$ cat src/rtl/cpu_run_monitor_if.sv
// Retire-side bus from the single-cycle MIPS CPU to the run monitor.
// Carries one retirement per cycle, qualified by retire_valid.
//   retire_valid : an instruction retires this cycle
//   pc           : PC of the retiring instruction
//   instr        : retiring instruction word
//   reg_v0       : $v0 value read at retire
//   reg_a0       : $a0 value read at retire
// master = CPU writeback/PC path, slave = cpu_run_monitor.
interface cpu_run_monitor_if #(
    parameter int PC_WIDTH = 32
);
    logic                retire_valid;
    logic [PC_WIDTH-1:0] pc;
    logic [31:0]         instr;
    logic [31:0]         reg_v0;
    logic [31:0]         reg_a0;

    modport master (
        output retire_valid,
        output pc,
        output instr,
        output reg_v0,
        output reg_a0
    );

    modport slave (
        input retire_valid,
        input pc,
        input instr,
        input reg_v0,
        input reg_a0
    );
endinterface

$ cat src/rtl/cpu_run_monitor.sv
// Run-control and end-of-program detector for the single-cycle MIPS CPU.
// Generates the CPU reset pulse, counts RUN cycles and retired
// instructions, and stops the run on an exit syscall, a retire at the
// halt PC, a retire-stall watchdog or a cycle-limit timeout.
// Ports:
//   clk          : system clock, rising edge
//   reset        : asynchronous active-high reset
//   restart      : synchronous pulse, re-enters HOLD from any state
//   retire_bus   : retire-side bus (slave modport)
//   cpu_reset    : reset to the CPU
//   cpu_halt     : freezes the CPU (same as done)
//   running      : monitor is in RUN
//   done         : a terminal state has been reached
//   status       : 0 none, 1 EXIT, 2 HALT_PC, 3 STALL, 4 TIMEOUT
//   exit_code    : exit value ($a0[7:0] for exit2, else 0)
//   cycle_count  : RUN cycles elapsed (saturating)
//   retire_count : instructions retired (saturating)
module cpu_run_monitor #(
    parameter int                  PC_WIDTH     = 32,
    parameter int                  CNT_WIDTH    = 32,
    parameter int                  RESET_CYCLES = 2,
    parameter int unsigned         MAX_CYCLES   = 1000,
    parameter int unsigned         STALL_LIMIT  = 64,
    parameter logic [PC_WIDTH-1:0] HALT_PC      = 32'h0000_1FFC,
    parameter int                  HALT_PC_EN   = 0
) (
    input  logic                 clk,
    input  logic                 reset,
    input  logic                 restart,
    cpu_run_monitor_if.slave     retire_bus,
    output logic                 cpu_reset,
    output logic                 cpu_halt,
    output logic                 running,
    output logic                 done,
    output logic [2:0]           status,
    output logic [7:0]           exit_code,
    output logic [CNT_WIDTH-1:0] cycle_count,
    output logic [CNT_WIDTH-1:0] retire_count
);
    typedef enum logic [1:0] {
        ST_HOLD = 2'd0,
        ST_RUN  = 2'd1,
        ST_DONE = 2'd2
    } state_t;

    localparam logic [2:0] STATUS_NONE    = 3'd0;
    localparam logic [2:0] STATUS_EXIT    = 3'd1;
    localparam logic [2:0] STATUS_HALT_PC = 3'd2;
    localparam logic [2:0] STATUS_STALL   = 3'd3;
    localparam logic [2:0] STATUS_TIMEOUT = 3'd4;

    localparam int                  HOLD_W    = $clog2(RESET_CYCLES + 1) + 1;
    localparam logic [HOLD_W-1:0]   HOLD_LAST = HOLD_W'(RESET_CYCLES);
    localparam logic [CNT_WIDTH-1:0] CNT_ALL  = '1;
    localparam logic [CNT_WIDTH-1:0] CNT_ONE  = CNT_WIDTH'(1);
    localparam logic [CNT_WIDTH-1:0] MAX_V    = CNT_WIDTH'(MAX_CYCLES);
    localparam logic [CNT_WIDTH-1:0] STALL_V  = CNT_WIDTH'(STALL_LIMIT);

    state_t               state_reg;
    logic [HOLD_W-1:0]    hold_cnt_reg;
    logic [CNT_WIDTH-1:0] idle_cnt_reg;

    logic                 retire_valid;
    logic [PC_WIDTH-1:0]  pc;
    logic [31:0]          instr;
    logic [31:0]          reg_v0;
    logic [31:0]          reg_a0;

    assign retire_valid = retire_bus.retire_valid;
    assign pc           = retire_bus.pc;
    assign instr        = retire_bus.instr;
    assign reg_v0       = retire_bus.reg_v0;
    assign reg_a0       = retire_bus.reg_a0;

    // Only the low byte of $a0 becomes the exit code.
    logic unused_a0_hi;
    assign unused_a0_hi = &{1'b0, reg_a0[31:8]};

    logic [CNT_WIDTH-1:0] cycle_next;
    logic [CNT_WIDTH-1:0] retire_next;
    logic [CNT_WIDTH-1:0] idle_next;
    logic                 exit_hit;
    logic                 halt_hit;
    logic                 stall_hit;
    logic                 timeout_hit;
    logic [7:0]           exit_val;

    // Candidate counter values for the current RUN cycle. Events compare
    // against these so the event cycle is itself counted.
    always_comb begin
        cycle_next  = cycle_count;
        retire_next = retire_count;
        idle_next   = idle_cnt_reg;
        if (cycle_count != CNT_ALL) begin
            cycle_next = cycle_count + CNT_ONE;
        end
        if (retire_valid) begin
            idle_next = '0;
            if (retire_count != CNT_ALL) begin
                retire_next = retire_count + CNT_ONE;
            end
        end else if (idle_cnt_reg != CNT_ALL) begin
            idle_next = idle_cnt_reg + CNT_ONE;
        end
    end

    always_comb begin
        exit_hit    = retire_valid && (instr == 32'h0000_000C) &&
                      ((reg_v0 == 32'd10) || (reg_v0 == 32'd17));
        exit_val    = (reg_v0 == 32'd17) ? reg_a0[7:0] : 8'd0;
        halt_hit    = (HALT_PC_EN != 0) && retire_valid && (pc == HALT_PC);
        stall_hit   = (STALL_LIMIT != 0) && !retire_valid && (idle_next == STALL_V);
        timeout_hit = (MAX_CYCLES != 0) && (cycle_next == MAX_V);
    end

    always_ff @(posedge clk or posedge reset) begin
        if (reset) begin
            state_reg    <= ST_HOLD;
            hold_cnt_reg <= '0;
            idle_cnt_reg <= '0;
            cpu_reset    <= 1'b1;
            cpu_halt     <= 1'b0;
            running      <= 1'b0;
            done         <= 1'b0;
            status       <= STATUS_NONE;
            exit_code    <= 8'd0;
            cycle_count  <= '0;
            retire_count <= '0;
        end else if (restart) begin
            state_reg    <= ST_HOLD;
            // The restart edge itself begins the first full held cycle,
            // whereas after reset release the first edge only synchronises.
            // Starting one step ahead keeps both paths at RESET_CYCLES
            // full cycles of cpu_reset.
            hold_cnt_reg <= HOLD_W'(1);
            idle_cnt_reg <= '0;
            cpu_reset    <= 1'b1;
            cpu_halt     <= 1'b0;
            running      <= 1'b0;
            done         <= 1'b0;
            status       <= STATUS_NONE;
            exit_code    <= 8'd0;
            cycle_count  <= '0;
            retire_count <= '0;
        end else begin
            case (state_reg)
                ST_HOLD: begin
                    if (hold_cnt_reg == HOLD_LAST) begin
                        state_reg <= ST_RUN;
                        cpu_reset <= 1'b0;
                        running   <= 1'b1;
                    end else begin
                        hold_cnt_reg <= hold_cnt_reg + HOLD_W'(1);
                    end
                end
                ST_RUN: begin
                    cycle_count  <= cycle_next;
                    retire_count <= retire_next;
                    idle_cnt_reg <= idle_next;
                    if (exit_hit || halt_hit || stall_hit || timeout_hit) begin
                        state_reg <= ST_DONE;
                        running   <= 1'b0;
                        done      <= 1'b1;
                        cpu_halt  <= 1'b1;
                        // Priority: EXIT > HALT_PC > STALL > TIMEOUT
                        if (exit_hit) begin
                            status    <= STATUS_EXIT;
                            exit_code <= exit_val;
                        end else if (halt_hit) begin
                            status <= STATUS_HALT_PC;
                        end else if (stall_hit) begin
                            status <= STATUS_STALL;
                        end else begin
                            status <= STATUS_TIMEOUT;
                        end
                    end
                end
                ST_DONE: begin
                    // Sticky: only reset or restart leave DONE.
                end
                default: begin
                    state_reg <= ST_HOLD;
                    cpu_reset <= 1'b1;
                    running   <= 1'b0;
                    done      <= 1'b0;
                    cpu_halt  <= 1'b0;
                end
            endcase
        end
    end
endmodule
$ cat src/flat_wrapper.sv
// flat-port wrapper written by rule: the top's interface ports become plain ports
module cpu_run_monitor_flat 
#(
    parameter int                  PC_WIDTH     = 32,
    parameter int                  CNT_WIDTH    = 32,
    parameter int                  RESET_CYCLES = 2,
    parameter int unsigned         MAX_CYCLES   = 1000,
    parameter int unsigned         STALL_LIMIT  = 64,
    parameter logic [PC_WIDTH-1:0] HALT_PC      = 32'h0000_1FFC,
    parameter int                  HALT_PC_EN   = 0
)
  (clk, reset, restart, cpu_reset, cpu_halt, running, done, status, exit_code, cycle_count, retire_count, retire_bus_retire_valid, retire_bus_pc, retire_bus_instr, retire_bus_reg_v0, retire_bus_reg_a0);
  cpu_run_monitor_if #(.PC_WIDTH(PC_WIDTH)) retire_bus_i ();
  input  logic clk;
  input  logic reset;
  input  logic restart;
  output logic cpu_reset;
  output logic cpu_halt;
  output logic running;
  output logic done;
  output logic [2:0] status;
  output logic [7:0] exit_code;
  output logic [CNT_WIDTH-1:0] cycle_count;
  output logic [CNT_WIDTH-1:0] retire_count;
  input wire logic [$bits(retire_bus_i.retire_valid)-1:0] retire_bus_retire_valid;
  input wire logic [$bits(retire_bus_i.pc)-1:0] retire_bus_pc;
  input wire logic [$bits(retire_bus_i.instr)-1:0] retire_bus_instr;
  input wire logic [$bits(retire_bus_i.reg_v0)-1:0] retire_bus_reg_v0;
  input wire logic [$bits(retire_bus_i.reg_a0)-1:0] retire_bus_reg_a0;
  assign retire_bus_i.retire_valid = retire_bus_retire_valid;
  assign retire_bus_i.pc = retire_bus_pc;
  assign retire_bus_i.instr = retire_bus_instr;
  assign retire_bus_i.reg_v0 = retire_bus_reg_v0;
  assign retire_bus_i.reg_a0 = retire_bus_reg_a0;
  cpu_run_monitor #(.PC_WIDTH(PC_WIDTH), .CNT_WIDTH(CNT_WIDTH), .RESET_CYCLES(RESET_CYCLES), .MAX_CYCLES(MAX_CYCLES), .STALL_LIMIT(STALL_LIMIT), .HALT_PC(HALT_PC), .HALT_PC_EN(HALT_PC_EN)) u_core (.clk(clk), .reset(reset), .restart(restart), .retire_bus(retire_bus_i), .cpu_reset(cpu_reset), .cpu_halt(cpu_halt), .running(running), .done(done), .status(status), .exit_code(exit_code), .cycle_count(cycle_count), .retire_count(retire_count));
endmodule
$ cat config.mk
export PLATFORM = asap7
export DESIGN_NAME = cpu_run_monitor_flat
export DESIGN_NICKNAME = d
export VERILOG_FILES = /design/src/rtl/cpu_run_monitor_if.sv /design/src/rtl/cpu_run_monitor.sv /design/src/flat_wrapper.sv
export SDC_FILE = /design/constraint.sdc
export NUM_CORES = 1
export LEC_CHECK = 0
export BUFFER_PORTS_ARGS = -buffer_cell BUFx2_ASAP7_75t_R
export CORE_ASPECT_RATIO = 1.2
export CORE_MARGIN = 1
export CORE_UTILIZATION = 55
export CORNER = WC
export DETAILED_ROUTE_END_ITERATION = 8
export GPL_TIMING_DRIVEN = 0
export PLACE_DENSITY = 0.83
export SETUP_SLACK_MARGIN = 10.0
export SLEW_MARGIN = 10
export SYNTH_ARGS = -nofsm -noshare
export SYNTH_HDL_FRONTEND = slang
export SYNTH_SLANG_ARGS = --single-unit
$ cat constraint.sdc
# times in ps, capacitances in fF
create_clock -name clk -period 965 [get_ports clk]
set_clock_uncertainty 5 [all_clocks]
set_input_delay 144.75 -clock clk [delete_from_list [all_inputs] [get_ports clk]]
set_output_delay 144.75 -clock clk [all_outputs]
set_load 5 [all_outputs]
==> results.json, run 1 <==
{
  "status": "complete, no violations",
  "synth_ff_type": "DFFASRHQNx1",
  "worstPathCellList": "OR5x1 > BUFx6f > NOR2x1 > AND4x1 > BUFx2 > OR3x1 > XNOR2x2 > OR5x1 > OR5x1 > OA211x2 > OR4x1 > AOI21x1",
  "cp-end-kind": "flop",
  "cts_resized": 0,
  "seqCellArea_um2": 43.22,
  "synth.most_common_cell": "DFFASRHQNx1",
  "wl_per_cell_um": 2.026,
  "dieArea_um2": 253.5,
  "finalCriticalPeriod_ps": 859.7,
  "place_area_um2": 127.1,
  "ys_ff_latch": 114,
  "async_flop_share": 1.000,
  "finalWirelength_um": 2415,
  "cts_tree": "built",
  "ys_top_cells_by_area": "DFFASRHQNx1 41%, XNOR2x2 6.6%, OR4x1 4.6%",
  "crit_fanout": 10,
  "netlist_area_um2": 106.5,
  "grt_setup_unrepaired": "false",
  "synthTopCellsByCount": "114 x DFFASRHQNx1, 111 x INVx1, 54 x OR3x1",
  "cts_made_buffers": 17,
  "hpwl_um": 1891,
  "port-buffer-count": 152,
  "dr_total_vias": 8463,
  "gp_congestion": 0.5822,
  "ff2ff_path_depth": 12,
  "setup_violations": 0,
  "clkSlewWorstSetupHoldPaths_ps": 22,
  "hold_class": "input port to async pin",
  "row_count": 56,
  "die_h_um": 17.24,
  "max_clock_freq_mhz": 1163,
  "grt_pass1_vias": 7636,
  "htreeDepth": 4,
  "n_fill_cell": 1035,
  "grt_usage": 0.1155,
  "post-route-period-util": 0.8909,
  "tightest_slew_ps": 142.1,
  "synth-seq-area-share": 0.4057,
  "cts_sinks": 114,
  "cts_root_buf": "BUFx4",
  "multi_input_area_um2": 54.09,
  "viasPerCell": 7.100,
  "start_util": 0.5575,
  "first_pass_iters": 4,
  "p_leak_nw": 1599,
  "max_slew_margin": 0.5559,
  "area_delta_synth_final_pct": 23.82,
  "power_density_nw_per_um2": 1677,
  "final_max_slew_viol_count": 0,
  "netlist.area_leader.share": 0.4057,
  "avgSynthCellArea_um2": 0.1367,
  "ios": 211,
  "syn_inst": 779,
  "cpPeakStageDelay_ps": 123,
  "grt_pass1_wl_um": 3784,
  "final_util": 0.6902,
  "maxCapViolations": 0,
  "drive_gt1_frac": 0.3546,
  "holdWs_ps": 24.72,
  "grt_max_degree": 36,
  "core_area_um2": 191.1,
  "crit_buf_inv": 2,
  "hold_buffers": 0,
  "ys_warn_count": 1,
  "crit_arrival_ps": 939,
  "path_delay_family": "simple AND/OR/NAND/NOR gates",
  "synth_cell_types": 36,
  "yosysTopAreaCell": "DFFASRHQNx1",
  "nets": 1199,
  "drc": 0,
  "ir_drop_mv": 1.042,
  "die_width_um": 14.70,
  "final_area_um2": 131.9,
  "worstPathRequired_ps": 1044,
  "rrSetupSlack_ps": 105,
  "grt-ovfl-total": 0,
  "drt_iter0_drc": 125,
  "path_depth": 12,
  "clockBufferDepth": 2,
  "clk_latency_ps": 123,
  "cpMostUsedCell": "OR5x1",
  "power.total_uw": 221.2,
  "final_antenna_net_count": 0,
  "crit_path_start_kind": "flop",
  "crit_type": "flop to flop",
  "hold_viol": 0,
  "diodes": 0,
  "post-cts-setup-buffers": 0,
  "critical_path.slowest_cell": "DFFASRHQNx1"
}
worst register-to-register path, stage by stage, from the launching register on:
cell and delay (ps):
DFFASRHQNx1 123, OR5x1 86, BUFx6f 37, NOR2x1 33, AND4x1 60, BUFx2 55, OR3x1 50, XNOR2x2 59
OR5x1 65, OR5x1 83, OA211x2 75, OR4x1 70, AOI21x1 21
worst paths after layout:
path                                                         start                             endpoint
worst min register to register     u_core.exit_code[2]$_DFFE_PP0P_      u_core.exit_code[2]$_DFFE_PP0P_
worst min-delay path                                         reset  u_core.idle_cnt_reg[14]$_DFFE_PP0P_
worst max-delay path            u_core.cycle_count[12]$_DFFE_PP0P_         u_core.status[2]$_DFFE_PP0P_
max in group asynchronous                                    reset   u_core.cycle_count[25]$_DFFE_PP0P_
worst max register to register  u_core.cycle_count[12]$_DFFE_PP0P_         u_core.status[2]$_DFFE_PP0P_
min in group clk                                           restart  u_core.retire_count[21]$_DFFE_PP0P_
cell type report:
type,count,share of cell area
multi-input combinational,499,0.4102
sequential,114,0.3277
timing repair buffer,156,0.09331
inverter,113,0.03803
tie,114,0.03781
buffer,52,0.03173
clock buffer,20,0.02897
tap,112,0.02477
clock inverter,12,0.007518
cell usage in the layout (no fill, tap or decap), types with 4 or more instances in the layout:
cell type / n
TIEHIx1: 114
OR5x1: 20
INVx4: 5
AOI21x1: 18
OA211x2: 11
DFFASRHQNx1: 114
AND2x2: 27
OR3x1: 54
BUFx2: 198
AND4x1: 11
AO21x1: 37
NOR3x1: 8
INVx1: 110
OAI21x1: 41
OA21x2: 26
OR2x2: 19
AND3x1: 37
OAI22x1: 17
BUFx10: 17
AO22x1: 6
OR4x2: 5
INVx3: 6
AO32x1: 8
NAND2x1: 19
BUFx4f: 4
OR4x1: 48
NAND3x1: 4
XNOR2x2: 44
NOR2x1: 24
power by group:
part	switching (mW)	internal [mW]
clock network	0.0481	0.0685
registers	0.00205	0.0641
logic	0.0214	0.0154
routing by layer:
| layer | track usage | routed length (um) | vias up |
|---|---|---|---|
| M1 | - | - | 3171 |
| M2 | 0.2567 | 796 | 4627 |
| M3 | 0.2487 | 1256 | 583 |
| M4 | 0.03059 | 303 | 82 |
| M5 | 0.02648 | 58 | 0 |
| M6 | 0 | 0 | 0 |
| M7 | 0 | 0 | - |
cell families (layout without fill, tap and decap cells):
kind of cell           after synthesis  after routing  synth area share
flip-flops                         114            114            0.4057
other                                1            114         0.0004107
AO/OA/AOI/OAI                      167            167            0.1763
XOR/XNOR                            48             48           0.07242
AND/OR/NAND/NOR                    284            284            0.2591
buffers and inverters              165            353           0.08597
stage by stage:
| stage | std cells | setup WS [ps] | TNS, ps |
|---|---|---|---|
| floorplan | 892 | 121.4 | 0 |
| global placement | 1156 | -102.2 | -102.2 |
| detailed placement | 1160 | 120.2 | 0 |
| CTS | 1192 | 112.8 | 0 |
| global route | 1192 | 84.88 | 0 |
| finish | 1192 | 105.3 | 0 |
No activity file was read; power rests on OpenSTA's default activity.
==> inputs of run 2 (changes only) <==
- CORE_UTILIZATION: 55 -> 59
- CTS_CLUSTER_DIAMETER: not set -> 20
- PLACE_DENSITY: 0.83 -> 0.88
- clock period: 965 -> 990 ps (I/O delays scaled with it)
==> run 2 against run 1 <==
Against the previous run: utilization is 4.9 points higher; hold slack better by 11 ps; critical path depth stayed put; fmax is 0.58% lower; sequential power is 3% lower; cell count is 0.42% lower; global-route usage is 1.2 points higher; clock power hardly changed; sequential share of layout area is 0.076 points higher; total power is 1.8% lower.
==> results.json, run 2 (same netlist as run 1, synthesis figures left out) <==
{
  "hpwl_um": 1925,
  "timing.setup.tns_ps": 0,
  "cts_sinks": 114,
  "drc": 0,
  "cts_tree": "built",
  "die_width_um": 14.27,
  "grt_max_degree": 35,
  "max_slew_margin": 0.5178,
  "cpMostUsedCell": "OR5x1",
  "final_antenna_net_count": 0,
  "critPathLaunch": "u_core.cycle_count[12]$_DFFE_PP0P_",
  "p_leak_nw": 1595,
  "ir_drop_mv": 0.9372,
  "hold_viol": 0,
  "holdWs_ps": 36.00,
  "status": "complete, no violations",
  "finalCriticalPeriod_ps": 864.7,
  "cts_made_buffers": 17,
  "first_pass_iters": 4,
  "crit_path_start_kind": "flop",
  "diodes": 0,
  "instances_no_fill": 1187,
  "cpPeakStageDelay_ps": 124,
  "layout_commonest_cell": "BUFx2",
  "maxCapViolations": 0,
  "timing.rr.start": "u_core.cycle_count[12]$_DFFE_PP0P_",
  "worst_r2r_endpoint": "u_core.status[2]$_DFFE_PP0P_",
  "path_delay_family": "simple AND/OR/NAND/NOR gates",
  "worstPathCellList": "OR5x1 > BUFx6f > NOR2x1 > AND4x1 > BUFx2 > OR3x1 > XNOR2x2 > OR5x1 > OR5x1 > OA211x2 > OR4x1 > AOI21x1",
  "clk_latency_ps": 124,
  "grt_pass1_vias": 7938,
  "finalWirelength_um": 2497,
  "final_util": 0.7394,
  "cts_root_buf": "BUFx4",
  "max_clock_freq_mhz": 1157,
  "clkSlewWorstSetupHoldPaths_ps": 22,
  "start_util": 0.5986,
  "setup_violations": 0,
  "critical_path.slowest_cell": "DFFASRHQNx1",
  "htreeDepth": 4,
  "wl_per_cell_um": 2.104,
  "ios": 211,
  "crit_type": "flop to flop",
  "port-buffer-count": 152,
  "ff2ff_path_depth": 12,
  "die_h_um": 16.72,
  "worstPathRequired_ps": 1071,
  "clockBufferDepth": 2,
  "hold_buffers": 0,
  "tightest_slew_ps": 154.3,
  "nets": 1198,
  "post-cts-setup-buffers": 0,
  "cp-end-kind": "flop",
  "grt-ovfl-total": 0,
  "final_cell_mix": "197 x BUFx2, 114 x DFFASRHQNx1, 114 x TIEHIx1",
  "grt_usage": 0.1276,
  "crit_fanout": 10,
  "crit_buf_inv": 2,
  "area_delta_synth_final_pct": 23.53,
  "cts_resized": 0,
  "grt_setup_unrepaired": "false",
  "crit_arrival_ps": 946,
  "drt_iter0_drc": 207,
  "final_max_slew_viol_count": 0,
  "hold_class": "input port to async pin",
  "row_count": 54,
  "post-route-period-util": 0.8734,
  "dieArea_um2": 238.5,
  "dr_total_vias": 8674,
  "rrSetupSlack_ps": 125,
  "drive_gt1_frac": 0.3540,
  "power_density_nw_per_um2": 1652,
  "placed_cells": 1155,
  "grt_pass1_wl_um": 3946,
  "gp_congestion": 0.6077,
  "core_area_um2": 177.9,
  "viasPerCell": 7.307
}
run 2: cell types whose count changed in the layout (fill, tap and decap cells not counted), sizes merged:
cell	change
BUF	-1
run 2: where the power goes:
group          total, mW  internal (mW)  switching (mW)
clock network      0.115         0.0680          0.0473
registers         0.0647         0.0625         0.00197
logic             0.0372         0.0148          0.0212
total              0.217          0.145          0.0704
run 2: worst max-delay path by stage:
| stage | endpoint | slack, ps | depth (start not counted) |
|---|---|---|---|
| global placement | u_core.cpu_reset$_DFFE_PP1P_ | -72 | 2 |
| finish | u_core.status[2]$_DFFE_PP0P_ | 125 | 12 |
| CTS | u_core.status[2]$_DFFE_PP0P_ | 139 | 12 |
| global route | u_core.status[2]$_DFFE_PP0P_ | 117 | 12 |
| detailed placement | u_core.status[2]$_DFFE_PP0P_ | 149 | 12 |
| floorplan | u_core.cpu_reset$_DFFE_PP1P_ | 143 | 1 |
run 2: cell type report:
| cell class | count | area (um2) |
|---|---|---|
| plain buffers | 52 | 4.184 |
| clock buffers | 20 | 3.893 |
| clock inverters | 12 | 0.9914 |
| fillers | 860 | 46.36 |
| inverters | 113 | 5.016 |
| multi-input cells | 499 | 54.09 |
| flip-flops and latches | 114 | 43.22 |
| well taps | 108 | 3.149 |
| tie cells | 114 | 4.986 |
| repair buffers | 155 | 12.04 |
run 2: per-stage QoR:
stage                     power [mW]  setup WS, ps  area [um2]
after global placement        0.1015        -72.27       125.7
final                         0.2173         125.3       131.6
after detailed placement      0.1028         149.2       126.7
after CTS                     0.2172         139.0       131.6
after floorplan              0.09245         142.6       111.5
after global routing          0.2234         116.7       131.6
run 2: layer usage:
metal / wire (um) / global-route usage / share of wire / up-vias
M1: - / - / - / 3168
M2: 819 / 0.2780 / 0.33 / 4682
M3: 1314 / 0.2806 / 0.53 / 735
M4: 289 / 0.02695 / 0.12 / 89
M5: 74 / 0.03419 / 0.030 / 0
M6: 0 / 0 / 0 / 0
M7: 0 / 0 / 0 / -
==> inputs of run 3 (changes only) <==
- ABC_CLOCK_PERIOD_IN_PS: not set -> 990
- CELL_PAD_IN_SITES_DETAIL_PLACEMENT: not set -> 0
- CELL_PAD_IN_SITES_GLOBAL_PLACEMENT: not set -> 1
- CORE_UTILIZATION: 59 -> 46
- PLACE_DENSITY: 0.88 -> not set
- PLACE_DENSITY_LB_ADDON: not set -> 0.1
==> run 3 against run 2 <==
Against the previous run: sequential power about the same; critical endpoint unchanged; cell count increased by 1.2%; clock power about the same; routed wire length increased by 0.80%; non-clock buffer count increased by 1; design area increased by 0.60%; combinational power increased by 1%.
==> results.json, run 3 (same netlist as run 1, synthesis figures left out) <==
{
  "final_antenna_net_count": 0,
  "crit_fanout": 10,
  "maxCapViolations": 0,
  "ir_drop_mv": 0.7586,
  "final_cell_mix": "200 x BUFx2, 114 x DFFASRHQNx1, 114 x TIEHIx1",
  "finalWirelength_um": 2517,
  "grt_pass1_vias": 7769,
  "final_max_slew_viol_count": 0,
  "worstPathRequired_ps": 1071,
  "clkSlewWorstSetupHoldPaths_ps": 22,
  "die_width_um": 15.89,
  "crit_type": "flop to flop",
  "finalCriticalPeriod_ps": 866.6,
  "p_leak_nw": 1604,
  "first_pass_iters": 4,
  "cts_sinks": 114,
  "grt_usage": 0.1048,
  "hpwl_um": 1968,
  "cts_tree": "built",
  "wl_per_cell_um": 2.096,
  "ios": 211,
  "wl_m2_um": 978,
  "port-buffer-count": 152,
  "htreeDepth": 4,
  "core_area_um2": 227.7,
  "wl_m4_um": 207,
  "hold_buffers": 0,
  "die_h_um": 18.67,
  "drt_iter0_drc": 173,
  "crit_arrival_ps": 948,
  "post-cts-setup-buffers": 0,
  "cts_made_buffers": 17,
  "grt_setup_unrepaired": "false",
  "holdWs_ps": 27.56,
  "cts_resized": 0,
  "dieArea_um2": 296.6,
  "final_util": 0.5813,
  "row_count": 61,
  "max_slew_margin": 0.5226,
  "cp-end-kind": "flop",
  "dr_total_vias": 8371,
  "grt-ovfl-total": 0,
  "final_area_um2": 132.4,
  "setup_violations": 0,
  "rrSetupSlack_ps": 123,
  "n_fill_cell": 1309,
  "place_ws_ps": 139.5,
  "hold_viol": 0,
  "instances_no_fill": 1201,
  "crit_path_start_kind": "flop",
  "post-route-period-util": 0.8754,
  "hold_class": "input port to async pin",
  "placed_cells": 1170,
  "place_area_um2": 127.4,
  "grt_max_degree": 33,
  "clk_latency_ps": 124,
  "tightest_slew_ps": 152.8,
  "layout_commonest_cell": "BUFx2",
  "worst_r2r_endpoint": "u_core.status[2]$_DFFE_PP0P_",
  "wl_m3_um": 1240,
  "viasPerCell": 6.970,
  "start_util": 0.4678,
  "diodes": 0,
  "power.total_uw": 220.3,
  "status": "complete, no violations",
  "gp_congestion": 0.5930,
  "ff2ff_path_depth": 12,
  "cts_root_buf": "BUFx4",
  "nets": 1199,
  "area_delta_synth_final_pct": 24.27,
  "timing.rr.start": "u_core.cycle_count[12]$_DFFE_PP0P_",
  "timing.setup.tns_ps": 0,
  "setup_slack_ps": 123.4,
  "clockBufferDepth": 2,
  "drive_gt1_frac": 0.3540,
  "max_clock_freq_mhz": 1154,
  "grt_pass1_wl_um": 3939,
  "drc": 0,
  "power_density_nw_per_um2": 1665
}
-- run 3: final cells by class --
type / count / area [um2] / share of cell area
Clock inverter: 7 / 0.5686 / 0.004296
Sequential cell: 114 / 43.22 / 0.3265
Buffer: 52 / 4.184 / 0.03161
Tap cell: 122 / 3.558 / 0.02688
Inverter: 113 / 5.016 / 0.03789
Multi-Input combinational cell: 499 / 54.09 / 0.4087
Tie cell: 114 / 4.986 / 0.03767
Timing Repair Buffer: 156 / 12.36 / 0.09341
Clock buffer: 24 / 4.374 / 0.03305
-- run 3: layer usage --
layer | share of wire | track usage | vias to the layer above
M7 | 0 | 0 | -
M6 | 0 | 0 | 0
M5 | 0.036 | 0.03327 | 0
M4 | 0.082 | 0.02672 | 101
M3 | 0.49 | 0.2123 | 455
M2 | 0.39 | 0.2428 | 4645
M1 | - | - | 3170
-- run 3: worst max path at each step --
| stage | start | end | slack, ps | cells past startpoint |
|---|---|---|---|---|
| floorplan | reset | u_core.cpu_reset$_DFFE_PP1P_ | 143 | 1 |
| global placement | reset | u_core.cpu_reset$_DFFE_PP1P_ | -103 | 2 |
| detailed placement | u_core.cycle_count[12]$_DFFE_PP0P_ | u_core.status[2]$_DFFE_PP0P_ | 140 | 12 |
| CTS | u_core.cycle_count[12]$_DFFE_PP0P_ | u_core.status[2]$_DFFE_PP0P_ | 134 | 12 |
| global route | u_core.cycle_count[12]$_DFFE_PP0P_ | u_core.status[2]$_DFFE_PP0P_ | 105 | 12 |
| finish | u_core.cycle_count[12]$_DFFE_PP0P_ | u_core.status[2]$_DFFE_PP0P_ | 123 | 12 |
-- run 3: report_power, final --
group	switching (mW)	internal, mW	leakage [nW]	total (mW)
Sequential	0.00201	0.0625	207	0.0648
Combinational	0.0212	0.0150	1300	0.0376
Clock	0.0449	0.0730	97.2	0.118
-- run 3: critical path: stages, from the launching register on --
cell and delay [ps]:
DFFASRHQNx1 123, OR5x1 86, BUFx6f 37, NOR2x1 34, AND4x1 61, BUFx2 55, OR4x1 50, XNOR2x2 59
OR5x1 66, OR5x1 82, OA211x2 76, OR4x1 70, AOI21x1 21
